**src/rtl/ram64_pkg.sv**
```systemverilog
// Shared constants, FSM state encoding and length saturation helper for the
// RAM64 fill/verify engine.
package ram64_pkg;

  localparam int ADDRESS_WIDTH = 6;
  localparam int DATA_WIDTH    = 16;
  localparam int DEPTH         = 64;
  localparam int LEN_WIDTH     = ADDRESS_WIDTH + 1;

  localparam logic [LEN_WIDTH-1:0] MAX_LEN = 7'd64;

  typedef enum logic [1:0] {
    S_IDLE   = 2'd0,
    S_WRITE  = 2'd1,
    S_VERIFY = 2'd2,
    S_DONE   = 2'd3
  } state_t;

  // Requested word counts above the RAM depth are clamped to a full pass.
  function automatic logic [LEN_WIDTH-1:0] sat_len(input logic [LEN_WIDTH-1:0] len);
    if (len > MAX_LEN) begin
      return MAX_LEN;
    end else begin
      return len;
    end
  endfunction

endpackage

```
**src/rtl/ram64_pattern_gen.sv**
```systemverilog
// Running seed/step accumulator producing the arithmetic fill pattern.
// load re-seeds the accumulator; advance adds step (wraps mod 2^16).
module ram64_pattern_gen
  import ram64_pkg::*;
(
  input  logic                  clk,
  input  logic                  reset,
  input  logic                  load,
  input  logic                  advance,
  input  logic [DATA_WIDTH-1:0] load_value,
  input  logic [DATA_WIDTH-1:0] step,
  output logic [DATA_WIDTH-1:0] value
);

  // Accumulator register: load has priority over advance.
  always_ff @(posedge clk) begin
    if (reset) begin
      value <= '0;
    end else if (load) begin
      value <= load_value;
    end else if (advance) begin
      value <= value + step;
    end
  end

endmodule

```
**src/rtl/ram64_fill_ctrl.sv**
```systemverilog
// Fill / self-test sequencer driving RAM64 address, in and load.
// Writes word k = seed + k*step at base+k (mod 64) for a saturated length.
// Optional read-back pass is compiled in with RAM64_FILL_VERIFY_EN.
module ram64_fill_ctrl
  import ram64_pkg::*;
(
  input  logic                     clk,
  input  logic                     reset,
  input  logic                     start,
  input  logic [ADDRESS_WIDTH-1:0] base_addr,
  input  logic [LEN_WIDTH-1:0]     length,
  input  logic [DATA_WIDTH-1:0]    seed,
  input  logic [DATA_WIDTH-1:0]    step,
  output logic                     busy,
  output logic                     done,
  output logic [ADDRESS_WIDTH-1:0] ram_address,
  output logic [DATA_WIDTH-1:0]    ram_in,
  output logic                     ram_load,
  input  logic [DATA_WIDTH-1:0]    ram_out,
  output logic                     err,
  output logic [LEN_WIDTH-1:0]     mismatch_count
);

  state_t                   state, next_state;
  logic [ADDRESS_WIDTH-1:0] cfg_base;
  logic [LEN_WIDTH-1:0]     cfg_len;
  logic [DATA_WIDTH-1:0]    cfg_seed;
  logic [DATA_WIDTH-1:0]    cfg_step;
  logic [LEN_WIDTH-1:0]     word_idx, next_word_idx;
  logic [ADDRESS_WIDTH-1:0] next_address;
  logic                     next_busy, next_done, next_load;
  logic                     latch_cfg;
  logic                     pg_load, pg_advance;
  logic [DATA_WIDTH-1:0]    pg_load_value;
  logic                     last_word;

  assign last_word = (word_idx == (cfg_len - 7'd1));

  // The accumulator output is the registered ram_in and the verify reference.
  ram64_pattern_gen u_pattern (
    .clk        (clk),
    .reset      (reset),
    .load       (pg_load),
    .advance    (pg_advance),
    .load_value (pg_load_value),
    .step       (cfg_step),
    .value      (ram_in)
  );

  // State, counters, latched operation parameters and registered outputs.
  always_ff @(posedge clk) begin
    if (reset) begin
      state       <= S_IDLE;
      busy        <= 1'b0;
      done        <= 1'b0;
      ram_load    <= 1'b0;
      ram_address <= '0;
      word_idx    <= '0;
      cfg_base    <= '0;
      cfg_len     <= '0;
      cfg_seed    <= '0;
      cfg_step    <= '0;
    end else begin
      state       <= next_state;
      busy        <= next_busy;
      done        <= next_done;
      ram_load    <= next_load;
      ram_address <= next_address;
      word_idx    <= next_word_idx;
      if (latch_cfg) begin
        cfg_base <= base_addr;
        cfg_len  <= sat_len(length);
        cfg_seed <= seed;
        cfg_step <= step;
      end
    end
  end

  // Next-state and next-output decode; values describe the following cycle.
  always_comb begin
    next_state    = state;
    next_busy     = busy;
    next_done     = 1'b0;
    next_load     = 1'b0;
    next_address  = ram_address;
    next_word_idx = word_idx;
    latch_cfg     = 1'b0;
    pg_load       = 1'b0;
    pg_advance    = 1'b0;
    pg_load_value = cfg_seed;
    case (state)
      S_IDLE: begin
        next_busy = 1'b0;
        if (start) begin
          latch_cfg     = 1'b1;
          pg_load       = 1'b1;
          pg_load_value = seed;
          next_word_idx = '0;
          if (sat_len(length) == 7'd0) begin
            next_state = S_DONE;
            next_done  = 1'b1;
          end else begin
            next_state   = S_WRITE;
            next_busy    = 1'b1;
            next_load    = 1'b1;
            next_address = base_addr;
          end
        end else begin
          next_state = S_IDLE;
        end
      end
      S_WRITE: begin
        if (last_word) begin
          next_word_idx = '0;
`ifdef RAM64_FILL_VERIFY_EN
          pg_load       = 1'b1;
          next_state    = S_VERIFY;
          next_address  = cfg_base;
`else
          next_state    = S_DONE;
          next_busy     = 1'b0;
          next_done     = 1'b1;
`endif
        end else begin
          next_word_idx = word_idx + 7'd1;
          next_address  = ram_address + 6'd1;
          next_load     = 1'b1;
          pg_advance    = 1'b1;
        end
      end
`ifdef RAM64_FILL_VERIFY_EN
      S_VERIFY: begin
        if (last_word) begin
          next_state = S_DONE;
          next_busy  = 1'b0;
          next_done  = 1'b1;
        end else begin
          next_word_idx = word_idx + 7'd1;
          next_address  = ram_address + 6'd1;
          pg_advance    = 1'b1;
        end
      end
`endif
      S_DONE: begin
        next_state = S_IDLE;
        next_busy  = 1'b0;
      end
      default: begin
        next_state = S_IDLE;
        next_busy  = 1'b0;
      end
    endcase
  end

`ifdef RAM64_FILL_VERIFY_EN
  logic cmp_en;
  logic clear_status;

  assign cmp_en       = (state == S_VERIFY);
  assign clear_status = (state == S_IDLE) && start;

  // Sticky error flag and saturating mismatch counter for the read-back pass.
  always_ff @(posedge clk) begin
    if (reset || clear_status) begin
      err            <= 1'b0;
      mismatch_count <= '0;
    end else if (cmp_en && (ram_out != ram_in)) begin
      err <= 1'b1;
      if (mismatch_count != 7'h7F) begin
        mismatch_count <= mismatch_count + 7'd1;
      end
    end
  end
`else
  logic unused_inputs;

  assign err            = 1'b0;
  assign mismatch_count = 7'd0;
  assign unused_inputs  = ^{ram_out, cfg_base};
`endif

endmodule

```
**config.mk**
```make
export PLATFORM = ihp-sg13g2
export DESIGN_NAME = ram64_fill_ctrl
export DESIGN_NICKNAME = d
export VERILOG_FILES = /design/src/rtl/ram64_pkg.sv /design/src/rtl/ram64_pattern_gen.sv /design/src/rtl/ram64_fill_ctrl.sv
export SDC_FILE = /design/constraint.sdc
export NUM_CORES = 1
export LEC_CHECK = 0
export ABC_CLOCK_PERIOD_IN_PS = 1800
export BUFFER_PORTS_ARGS = -buffer_cell sg13g2_buf_2
export CAP_MARGIN = 20
export CORE_ASPECT_RATIO = 1.5
export CORE_UTILIZATION = 45
export DETAILED_ROUTE_END_ITERATION = 8
export HOLD_SLACK_MARGIN = 0.08
export PLACE_DENSITY = 0.69
export SYNTH_ARGS = -nofsm -noshare
export SYNTH_HDL_FRONTEND = slang
export SYNTH_SLANG_ARGS = --single-unit
```
**constraint.sdc**
```tcl
create_clock -name clk -period 1.8 [get_ports clk]
set_input_delay 0.09 -clock clk [delete_from_list [all_inputs] [get_ports clk]]
set_output_delay 0.09 -clock clk [all_outputs]
set_load 0.01 [all_outputs]
```
==> metrics.log, run 1 <==
[metrics] result of the run: complete, but fails checks
[metrics] violations in the final reports: max-fanout violations
[metrics] number of sinks driven by the clock tree: 57
[metrics] area added between synthesis and finish: 36.0%
[metrics] Chip Height: ~190 um
[metrics] RSZ-0062 raised after global routing: false
[metrics] maximum net fanout on the critical path: 6
[metrics] Detailed Route Iter0 Violations: between 300 and 400
[metrics] via count of the first global-routing pass: 4018
[metrics] startpoint of the most critical hold path: seed[9]
[metrics] register area: 2790 um^2
[metrics] placeable core region: ~15000 um^2
[metrics] most frequent standard cell in the layout excluding fill and tap cells: sg13g2_buf_2
[metrics] # diodes: 0
[metrics] critical path endpoint category: register
[metrics] Least-Margin Pin Slew: between 0.3 and 0.4 ns
[metrics] number of distinct standard cells referenced by the synthesized netlist: 39
[metrics] Slew headroom: between 80% and 90%
[metrics] max frequency: a little over 600 MHz
[metrics] CTS tree: built
[metrics] clock period minus worst slack: roughly 1.7 ns
[metrics] Die X-Extent: about 140 um
[metrics] post-layout instance count excluding filler cells: slightly above 700
[metrics] largest vdd supply drop: 4.61 mV
[metrics] total of fill cells in the finished design: between 800 and 900
[metrics] number of max-cap violations: 0
[metrics] count of H-tree levels built during CTS: 4
[metrics] clock tree root driver cell: sg13g2_buf_8
[metrics] gate count after technology mapping: just over 500
[metrics] type of the worst setup path: register to register
[metrics] DIE AREA: between 20000 and 30000 um^2
[metrics] number of antenna violations at the first check in global routing: 0
[metrics] hold-critical path endpoint: u_pattern.value[9]
[metrics] mean cell area of the mapped netlist: roughly 14 um^2
[metrics] total detailed-routing wirelength: 15.8 mm
[metrics] number of buffers created by CTS: 17
[metrics] final layout net count: about 770
[metrics] reg-to-reg critical path startpoint: u_pattern.value[2]
[metrics] placer congestion estimate: approximately 0.56
[metrics] Power Dens Cells: between 400 and 500 nW/um^2
[metrics] number of max-fanout violations in the final report: 1
[metrics] total grt overflow: 0
[metrics] area of the multi-input gates: about 3800 um^2
[metrics] initial core utilization: around 46%
[metrics] arrival time worst endpoint: 1.82 ns
[metrics] Setup Total Neg Slack: 0 ns
[metrics] part of the Yosys area used for sequential elements: between 30 and 40%
[metrics] overall global routing resource usage: ~8.6%
[metrics] clock transition at the registers of the reported paths: 0.03 ns
[metrics] Setup crit start kind: register
[metrics] type of the tightest min-delay check: input port to register
[metrics] endpoint of the worst register-to-register path: u_pattern.value[15]
[metrics] cell count after placement: between 600 and 700
[metrics] number of cells on the worst hold path: 4
[metrics] detail-routed net length per standard cell: ~22 um
[metrics] Final ANT Viol Nets: 0
[metrics] maximum number of pins on one net before global-route repair: 17
[metrics] worst-case clock buffer depth: 2
[metrics] final setup margin: 0.144 ns
[metrics] flip-flop and latch count after synthesis: 57
[metrics] Vias: ~4000
[metrics] Pre-Repair DR Iteration Count: 5
[metrics] warnings from Yosys: 1
[metrics] number of slew-limit violations in the final report: 0
[metrics] Residual DRC: 0
[metrics] depth of the worst register-to-register path: 9
[metrics] clock skew after layout: just under 0.009 ns
[metrics] Leakage: 0.428 uW
[metrics] number of setup violations in the final report: 0
[metrics] ratio of routed vias to standard cells: roughly 5.7
[metrics] Req. time, crit path: roughly 2.0 ns
[metrics] fraction of final layout cells with drive strength greater than 1: between 10% and 20%
[metrics] slack of the worst reg-to-reg path: ~0.14 ns
[metrics] first-pass GRT wire length: 25.5 mm
[metrics] most used cells in the layout excluding fill and tap cells: sg13g2_buf_2 (74), sg13g2_nand2_1 (61), sg13g2_dfrbpq_1 (57), sg13g2_tiehi (57), sg13g2_a21oi_1 (56)
[metrics] number of tap cells added at floorplan: 0
[metrics] post-synthesis cell area: around 7100 um^2
[metrics] clock latency on the worst-skew pair: between 0.2 and 0.3 ns
[metrics] num ports: between 90 and 100
[metrics] final-report hold violation count: 0
[metrics] setup slack at placement: 0.110 ns
[metrics] site row count: 40
[metrics] period utilisation layout: about nine tenths
[metrics] port buffer count: 72
[metrics] placed wire-length estimate after detailed placement: between 10 and 15 mm
[how the worst max path moves through the flow]
stage                             startpoint             endpoint  cells past startpoint  slack [ns]
after global routing      u_pattern.value[2]  u_pattern.value[15]                      9        0.01
after detailed placement          cfg_len[1]   u_pattern.value[8]                      9        0.11
after global placement            cfg_len[1]   u_pattern.value[8]                      9        0.13
after CTS                         cfg_len[1]   u_pattern.value[8]                      9        0.09
final                     u_pattern.value[2]  u_pattern.value[15]                      9        0.14
after floorplan                   cfg_len[1]  u_pattern.value[12]                     10        0.34
[flip-flops by register name (all words and copies together), names as in the netlist]
name	count
u_pattern.value	16
busy	1
cfg_step	16
word_idx	7
ram_address	6
ram_load	1
done	1
cfg_len	7
state	2
[power by group]
part           switching, uW  total (uW)  internal (uW)
clock network            499        1840           1340
registers               58.7        1860           1810
logic                    232         450            217
total                    790        4150           3360
[metrics by stage]
stage / cell area [um^2] / hold WS (ns) / utilization (%) / total power, uW
5_1_grt: 9680 / 0.0850 / 62.6 / 4290
3_5_place_dp: 8060 / 0.255 / 52.1 / 2260
3_3_place_gp: 8060 / 0.244 / 52.1 / 2240
2_1_floorplan: 7580 / 0.195 / - / 2130
4_1_cts: 9630 / 0.0819 / 62.3 / 4180
6_report: 9680 / 0.0985 / 62.6 / 4150
[final cells by class]
cell class | count | area share [%]
inverter | 16 | 0.899
timing repair buffer | 159 | 17.9
clock buffer | 17 | 7.74
sequential | 57 | 28.8
tie | 65 | 4.87
clock inverter | 7 | 0.393
multi-input combinational | 387 | 39.4
[Yosys cell counts]
library cell / count / area, um^2
sg13g2_nand2_1: 61 / 443
sg13g2_dfrbpq_1: 57 / 2790
sg13g2_a21oi_1: 56 / 508
sg13g2_nor2_1: 40 / 290
sg13g2_o21ai_1: 40 / 363
sg13g2_buf_1: 29 / 210
sg13g2_nor3_1: 24 / 218
sg13g2_inv_1: 16 / 87.1
sg13g2_nand3_1: 16 / 145
sg13g2_a22oi_1: 15 / 163
sg13g2_xnor2_1: 15 / 218
sg13g2_nand3b_1: 13 / 165
sg13g2_nor2b_1: 12 / 109
sg13g2_or2_1: 12 / 109
sg13g2_and2_1: 11 / 99.8
sg13g2_buf_2: 9 / 81.6
sg13g2_nand4_1: 9 / 98.0
sg13g2_and3_1: 8 / 102
sg13g2_or3_1: 7 / 88.9
sg13g2_a21o_1: 6 / 76.2
sg13g2_mux2_1: 6 / 109
sg13g2_or4_1: 5 / 72.6
sg13g2_and4_1: 4 / 58.1
sg13g2_buf_4: 4 / 58.1
sg13g2_nand2b_1: 4 / 36.3
sg13g2_nor4_1: 4 / 43.5
sg13g2_xor2_1: 4 / 58.1
sg13g2_a221oi_1: 3 / 43.5
sg13g2_buf_8: 3 / 70.8
sg13g2_nor4_2: 3 / 65.3
sg13g2_a21oi_2: 2 / 29.0
sg13g2_nor2_2: 2 / 21.8
sg13g2_mux2_2: 1 / 20.0
sg13g2_nand2_2: 1 / 10.9
sg13g2_nor2b_2: 1 / 12.7
sg13g2_nor3_2: 1 / 16.3
sg13g2_or3_2: 1 / 14.5
sg13g2_tiehi: 1 / 7.26
sg13g2_tielo: 1 / 7.26
[routing by layer]
metal,vias to the layer above,wire length [um],track usage (%)
Metal4,2,745,0.285
Metal5,-,14,0
Metal3,111,5820,11.4
Metal2,1805,9220,24.5
Metal1,2133,-,-
[kinds of logic (layout without fill, tap and decap cells)]
family	after synthesis	in the layout	synth area share [%]
DFF	57	57	39.2
and+or+nand+nor	239	239	31.2
other	2	65	0.204
AOI/OAI and AO/OA	122	122	16.6
buffers and inverters	61	199	7.13
xor gates and xnor gates	19	19	3.87
muxes	7	7	1.81
[worst max-delay path, stage by stage, from the launching register on]
cell             delay, ns
sg13g2_dfrbpq_1       0.23
sg13g2_or2_1          0.15
sg13g2_a221oi_1       0.22
sg13g2_nand3_1        0.12
sg13g2_buf_2          0.11
sg13g2_a22oi_1        0.18
sg13g2_or4_1          0.15
sg13g2_nand4_1        0.13
sg13g2_mux2_1         0.18
sg13g2_a21oi_2        0.05
[what timing repair did]
action | CTS | global route
resized for setup | 0 | 2
setup buffers | 0 | 5
hold buffers | 48 | 0
hold endpoints to repair | 42 | 0
endpoints found under the setup margin | 0 | 4
(Power assumes the default switching activity.)
==> inputs of run 2 (changes only) <==
- CORE_UTILIZATION: 45 -> 50
- PLACE_DENSITY: 0.69 -> 0.74
==> metrics.log, run 2 (synthesis gave the netlist of run 1 again) <==
[metrics] number of max-fanout violations in the final report: 1 (unchanged)
[metrics] number of max-cap violations: 0 (unchanged)
[metrics] Detailed Route Iter0 Violations: 318 (-18%)
[metrics] clock skew after layout: 0.00762 ns (-0.00127 ns)
[metrics] number of sinks driven by the clock tree: 57 (unchanged)
[metrics] share of power burned in the clock network: 44.1% (-0.2 points)
[metrics] # diodes: 0 (unchanged)
[metrics] initial core utilization: 51.1% (+5.1 points)
[metrics] Die X-Extent: 132 um (-3.8%)
[metrics] most used cells in the layout excluding fill and tap cells: sg13g2_buf_2 (76), sg13g2_nand2_1 (61), sg13g2_dfrbpq_1 (57), sg13g2_tiehi (57), sg13g2_a21oi_1 (56)
[metrics] combinational share of power: 11.0% (+0.2 points)
[metrics] final layout net count: 774 (+0.91%)
[metrics] slack of the worst reg-to-reg path: 0.09 ns (-0.05 ns)
[metrics] Pre-Repair DR Iteration Count: 4 (-1)
[metrics] port buffer count: 72 (unchanged)
[metrics] area added between synthesis and finish: 36.7%
[metrics] Chip Height: 181 um (-4.2%)
[metrics] ratio of routed vias to standard cells: 5.68 (-0.76%)
[metrics] most frequent standard cell in the layout excluding fill and tap cells: sg13g2_buf_2
[metrics] arrival time worst endpoint: 1.87 ns (+0.05 ns)
[metrics] Setup crit start: cfg_len[2]
[metrics] DIE AREA: 24000 um^2 (-7.9%)
[metrics] overall global routing resource usage: 9.09% (+0.47 points)
[metrics] via count of the first global-routing pass: 3961 (-1.4%)
[metrics] endpoint of the worst register-to-register path: u_pattern.value[8]
[metrics] worst-path cell chain: nor4_2 -> nor2b_2 -> mux2_2 -> nand4_1 -> buf_1 -> nand2_2 -> buf_2 -> nor3_1 -> mux2_1 -> o21ai_1
[metrics] worst-case clock buffer depth: 2 (unchanged)
[metrics] final setup margin: 0.0941 ns (-0.0502 ns)
[metrics] type of the tightest min-delay check: input port to register
[metrics] setup slack at placement: 0.0776 ns (-0.0320 ns)
[metrics] total of fill cells in the finished design: 705 (-13%)
[metrics] end point of the critical path: u_pattern.value[8]
[metrics] Setup Total Neg Slack: 0 ns (unchanged)
[metrics] total detailed-routing wirelength: 15.5 mm (-1.9%)
[metrics] max frequency: 586 MHz (-2.9%)
[metrics] period utilisation layout: 94.8% (+2.8 points)
[metrics] clock tree root driver cell: sg13g2_buf_8
[metrics] sequential share of power: 45.0% (about the same)
[metrics] Leakage: 0.323 uW (-24%)
[metrics] largest registers ranked by flip-flop count: cfg_step: 16 flops, u_pattern.value: 16 flops
[metrics] total power: 4150 uW (-0.15%)
[metrics] clock period minus worst slack: 1.71 ns (+0.0502 ns)
[metrics] critical-path cell with the highest stage delay: sg13g2_dfrbpq_1
[metrics] Residual DRC: 0 (unchanged)
[metrics] area of the multi-input gates: 3810 um^2 (-0.19%)
[metrics] placer congestion estimate: 0.520 (-6.7%)
[metrics] Vias: 4060 (+0.22%)
[metrics] clock latency on the worst-skew pair: 0.29 ns (about the same)
[metrics] critical path endpoint category: register
[metrics] first-pass GRT wire length: 24.8 mm (-2.7%)
[metrics] result of the run: complete, but fails checks
[metrics] CTS tree: built
[metrics] number of antenna violations at the first check in global routing: 0 (unchanged)
[metrics] Internal Power: 3370 uW (+0.11%)
[metrics] reg-to-reg critical path startpoint: cfg_len[2]
[metrics] Slew headroom: 85.8% (+1.7 points)
[metrics] type of the worst setup path: register to register
[metrics] Least-Margin Pin Slew: 0.355 ns (-0.0428 ns)
[metrics] Sw Ratio: 18.8% (-0.21 points)
[metrics] total grt overflow: 0 (unchanged)
[metrics] Setup crit start kind: register
[metrics] placed wire-length estimate after detailed placement: 11.7 mm (-2.0%)
[metrics] depth of the worst register-to-register path: 10 (+1)
[metrics] number of tap cells added at floorplan: 0 (unchanged)
[metrics] number of slew-limit violations in the final report: 0 (unchanged)
[metrics] count of H-tree levels built during CTS: 4 (unchanged)
[metrics] clock transition at the registers of the reported paths: 0.03 ns (about the same)
[metrics] longest individual stage delay on the worst path: 0.23 ns (about the same)
[metrics] placeable core region: 13900 um^2 (-9.9%)
[metrics] largest vdd supply drop: 4.23 mV (-8.2%)
[metrics] fraction of final layout cells with drive strength greater than 1: 14.7% (-0.15 points)
[metrics] Final ANT Viol Nets: 0 (unchanged)
[metrics] num ports: 97 (unchanged)
[metrics] number of buffers created by CTS: 17 (unchanged)
[metrics] maximum net fanout on the critical path: 8 (+2)
[metrics] register area: 2790 um^2 (unchanged)
[metrics] reported net switching power: 780 uW (-1.3%)
[metrics] final-report hold violation count: 0 (unchanged)
[metrics] number of setup violations in the final report: 0 (unchanged)
[metrics] detail-routed net length per standard cell: 21.7 um (-2.9%)
[metrics] violations in the final reports: max-fanout violations
[metrics] Req. time, crit path: 1.97 ns (about the same)
[metrics] maximum number of pins on one net before global-route repair: 17 (unchanged)
[metrics] Power Dens Cells: 426 nW/um^2 (-0.66%)
[metrics] site row count: 38 (-5.0%)
run 2: timing repair:
item | CTS | global route
cloned | 0 | 0
setup buffers | 1 | 5
setup endpoints to repair | 1 | 11
pin swaps | 1 | 4
hold buffers | 49 | 0
resized for setup | 0 | 1
hold endpoints to repair | 45 | 0
run 2: how the worst min path moves through the flow:
stage                       startpoint             endpoint  slack [ns]  cells after the start
after floorplan               seed[11]  u_pattern.value[11]        0.20                      2
after global placement        step[14]         cfg_step[14]        0.26                      3
after detailed placement       seed[8]   u_pattern.value[8]        0.27                      3
after CTS                 base_addr[3]       ram_address[3]        0.08                      4
after global routing      base_addr[3]       ram_address[3]        0.09                      4
final                     base_addr[3]       ram_address[3]         0.1                      4
run 2: per-stage QoR:
stage	util, %	instances	cell area [um^2]	hold WS, ns
4_1_cts	69.6	710	9690	0.0818
5_1_grt	69.9	715	9730	0.0884
3_3_place_gp	58.1	636	8100	0.261
2_1_floorplan	-	570	7580	0.195
6_report	69.9	715	9730	0.0999
3_5_place_dp	58.1	636	8100	0.266
run 2: layer usage:
metal   vias to the layer above  routed length, um  track usage, %
Metal5                        -                 15               0
Metal4                        2                768           0.386
Metal3                      144               5710            11.9
Metal2                     1761               9000            25.8
Metal1                     2153                  -               -
run 2: critical path, delay by kind of cell (launching register included):
kind,cells,cell delay [ns]
simple gates,5,0.66
mux,2,0.39
buf+inv,2,0.27
flops,1,0.23
compound gates,1,0.03
run 2: power groups by stage:
| stage | clock network, uW | registers (uW) | logic (uW) |
|---|---|---|---|
| 5_1_grt | 1920 | 1870 | 503 |
| 3_3_place_gp | 0 | 1870 | 367 |
| 4_1_cts | 1860 | 1860 | 443 |
| 3_5_place_dp | 0 | 1880 | 379 |
| 2_1_floorplan | 0 | 1860 | 265 |
| 6_report | 1830 | 1860 | 454 |
run 2: cell type report:
cell class | instances | share of cell area [%]
Multi-Input combinational cell | 387 | 39.1
Sequential cell | 57 | 28.7
Timing Repair Buffer | 166 | 18.4
Clock buffer | 17 | 7.70
Tie cell | 65 | 4.85
Inverter | 16 | 0.895
Clock inverter | 7 | 0.391
==> inputs of run 3 (changes only) <==
- BUFFER_PORTS_ARGS: -buffer_cell sg13g2_buf_2 -> -buffer_cell sg13g2_buf_4
- CORE_UTILIZATION: 50 -> 40
- PLACE_DENSITY: 0.74 -> 0.6
==> metrics.log, run 3 (synthesis gave the netlist of run 1 again) <==
[metrics] overall global routing resource usage: 7.66% (-1.4 points)
[metrics] Detailed Route Iter0 Violations: 212 (-33%)
[metrics] Placed Area: 8480 um^2 (+4.7%)
[metrics] slack of the worst reg-to-reg path: 0.12 ns (+0.03 ns)
[metrics] num ports: 97 (unchanged)
[metrics] Vias: 3925 (-3.3%)
[metrics] area of the multi-input gates: 3810 um^2 (unchanged)
[metrics] max frequency: 597 MHz (+1.8%)
[metrics] post-layout util: 58.4% (-12 points)
[metrics] setup slack at placement: 0.0948 ns (+0.0172 ns)
[metrics] number of max-fanout violations in the final report: 1 (unchanged)
[metrics] final design instance area without fill: 10100 um^2 (+3.3%)
[metrics] number of tap cells added at floorplan: 0 (unchanged)
[metrics] clock skew after layout: 0.0114 ns (+0.00375 ns)
[metrics] period utilisation layout: 93.1% (-1.7 points)
[metrics] reg-to-reg critical path startpoint: cfg_len[1]
[metrics] type of the worst setup path: register to register
[metrics] total detailed-routing wirelength: 15.5 mm (+0.28%)
[metrics] via count of the first global-routing pass: 3952 (-0.23%)
[metrics] DIE AREA: 28600 um^2 (+19%)
[metrics] placeable core region: 17200 um^2 (+24%)
[metrics] Leakage: 0.517 uW (+60%)
[metrics] number of sinks driven by the clock tree: 57 (unchanged)
[metrics] CTS tree: built
[metrics] Least-Margin Pin Slew: 0.283 ns (-0.0725 ns)
[metrics] hold-critical path endpoint: busy
[metrics] clock tree root driver cell: sg13g2_buf_8
[metrics] depth of the worst register-to-register path: 9 (-1)
[metrics] placed wire-length estimate after detailed placement: 12.1 mm (+3.8%)
[metrics] port buffer count: 72 (unchanged)
[metrics] Fin Hold WS: 0.0918 ns (-0.00806 ns)
[metrics] most used cells in the layout excluding fill and tap cells: sg13g2_buf_4 (72), sg13g2_nand2_1 (61), sg13g2_dfrbpq_1 (57), sg13g2_tiehi (57), sg13g2_a21oi_1 (56)
[metrics] number of buffers created by CTS: 17 (unchanged)
[metrics] result of the run: complete, but fails checks
[metrics] Final ANT Viol Nets: 0 (unchanged)
[metrics] fraction of final layout cells with drive strength greater than 1: 14.7% (about the same)
[metrics] endpoint of the worst register-to-register path: u_pattern.value[10]
[metrics] clock latency on the worst-skew pair: 0.29 ns (about the same)
[metrics] placer congestion estimate: 0.542 (+4.3%)
[metrics] final-report hold violation count: 0 (unchanged)
[metrics] area added between synthesis and finish: 41.2%
[metrics] clock transition at the registers of the reported paths: 0.03 ns (about the same)
[metrics] largest vdd supply drop: 3.93 mV (-7.2%)
[metrics] count of H-tree levels built during CTS: 4 (unchanged)
[metrics] number of cells on the worst hold path: 4 (unchanged)
[metrics] Slew headroom: 88.7% (+2.9 points)
[metrics] ratio of routed vias to standard cells: 5.54 (-2.4%)
[metrics] clock period minus worst slack: 1.68 ns (-0.0303 ns)
[metrics] violations in the final reports: max-fanout violations
[metrics] post-cts sizing count: 0 (unchanged)
[metrics] site row count: 42 (+11%)
[metrics] most frequent standard cell in the layout excluding fill and tap cells: sg13g2_buf_4
[metrics] number of setup violations in the final report: 0 (unchanged)
[metrics] number of antenna violations at the first check in global routing: 0 (unchanged)
[metrics] Chip Height: 198 um (+9.5%)
[metrics] detail-routed net length per standard cell: 21.9 um (+1.3%)
[metrics] register area: 2790 um^2 (unchanged)
[metrics] total of fill cells in the finished design: 972 (+38%)
[metrics] arrival time worst endpoint: 1.85 ns (-0.02 ns)
[metrics] largest registers ranked by flip-flop count: cfg_step: 16 flops, u_pattern.value: 16 flops
[metrics] final layout net count: 767 (-0.90%)
[metrics] worst-case clock buffer depth: 2 (unchanged)
[metrics] Die X-Extent: 144 um (+8.7%)
[metrics] Setup crit start kind: register
[metrics] final setup margin: 0.124 ns (+0.0303 ns)
[metrics] number of max-cap violations: 0 (unchanged)
[metrics] maximum net fanout on the critical path: 6 (-2)
[metrics] Req. time, crit path: 1.98 ns (about the same)
[metrics] RSZ-0062 raised after global routing: false
[metrics] type of the tightest min-delay check: input port to register
[metrics] number of slew-limit violations in the final report: 0 (unchanged)
[metrics] Pre-Repair DR Iteration Count: 4 (unchanged)
[metrics] Residual DRC: 0 (unchanged)
[metrics] critical path endpoint category: register
[metrics] initial core utilization: 41.4% (-9.8 points)
[metrics] Setup Total Neg Slack: 0 ns (unchanged)
[metrics] startpoint of the most critical hold path: reset
[metrics] total grt overflow: 0 (unchanged)
[metrics] # diodes: 0 (unchanged)
[metrics] maximum number of pins on one net before global-route repair: 17 (unchanged)
[metrics] Power Dens Cells: 416 nW/um^2 (-2.3%)
[metrics] first-pass GRT wire length: 24.8 mm (+0.12%)
[run 3: changes by cell type in the layout (fill, tap and decap cells not counted)]
cell	change
sg13g2_buf_1	-4
sg13g2_dlygate4sd3_1	-2
sg13g2_buf_2	-73
sg13g2_buf_4	+72
[run 3: power breakdown]
part,internal [uW],switching (uW),total [uW]
combinational,257,233,490
clock,1340,491,1830
sequential,1810,59.2,1870
[run 3: worst max-delay path by stage]
stage                     depth (start not counted)  slack (ns)   startpoint                  end
after floorplan                                  10        0.34   cfg_len[1]  u_pattern.value[12]
after global placement                            8        0.17  cfg_step[2]  u_pattern.value[15]
after detailed placement                          9        0.09   cfg_len[1]  u_pattern.value[14]
after CTS                                         9        0.06   cfg_len[0]  u_pattern.value[14]
after global routing                              9        0.05   cfg_len[1]  u_pattern.value[14]
final                                             9        0.12   cfg_len[1]  u_pattern.value[10]
[run 3: metal layers]
layer / routed length [um] / up-vias / global-route usage, %
Metal5: 0 / - / 0
Metal4: 418 / 0 / 0
Metal3: 5910 / 69 / 10.7
Metal2: 9210 / 1725 / 20.9
Metal1: - / 2131 / -
[run 3: timing repair]
action / 4_1_cts / 5_1_grt
endpoints found under the hold margin: 43 / 0
setup buffers: 0 / 3
endpoints found under the setup margin: 0 / 2
hold buffers: 47 / 0
[run 3: per-stage QoR]
| stage | total power (uW) | cells |
|---|---|---|
| final | 4180 | 708 |
| after global routing | 4340 | 708 |
| after CTS | 4230 | 705 |
| after detailed placement | 2300 | 634 |
| after global placement | 2290 | 634 |
| after floorplan | 2130 | 570 |
[run 3: area by class of cell]
class                   count  share of cell area (%)
multi-input cells         387                    37.9
flip-flops and latches     57                    27.8
repair buffers            159                    21.0
clock buffers              17                    7.45
tie cells                  65                    4.69
inverters                  16                   0.866
clock inverters             7                   0.379
[run 3: critical path, stage by stage, from the launching register on]
cell and delay, ns:
sg13g2_dfrbpq_1 0.22, sg13g2_nor4_2 0.21, sg13g2_nor2b_2 0.16, sg13g2_mux2_2 0.19
sg13g2_and4_1 0.14, sg13g2_nor2_2 0.14, sg13g2_buf_2 0.15, sg13g2_nor3_1 0.06
sg13g2_nor4_2 0.12, sg13g2_and4_1 0.18
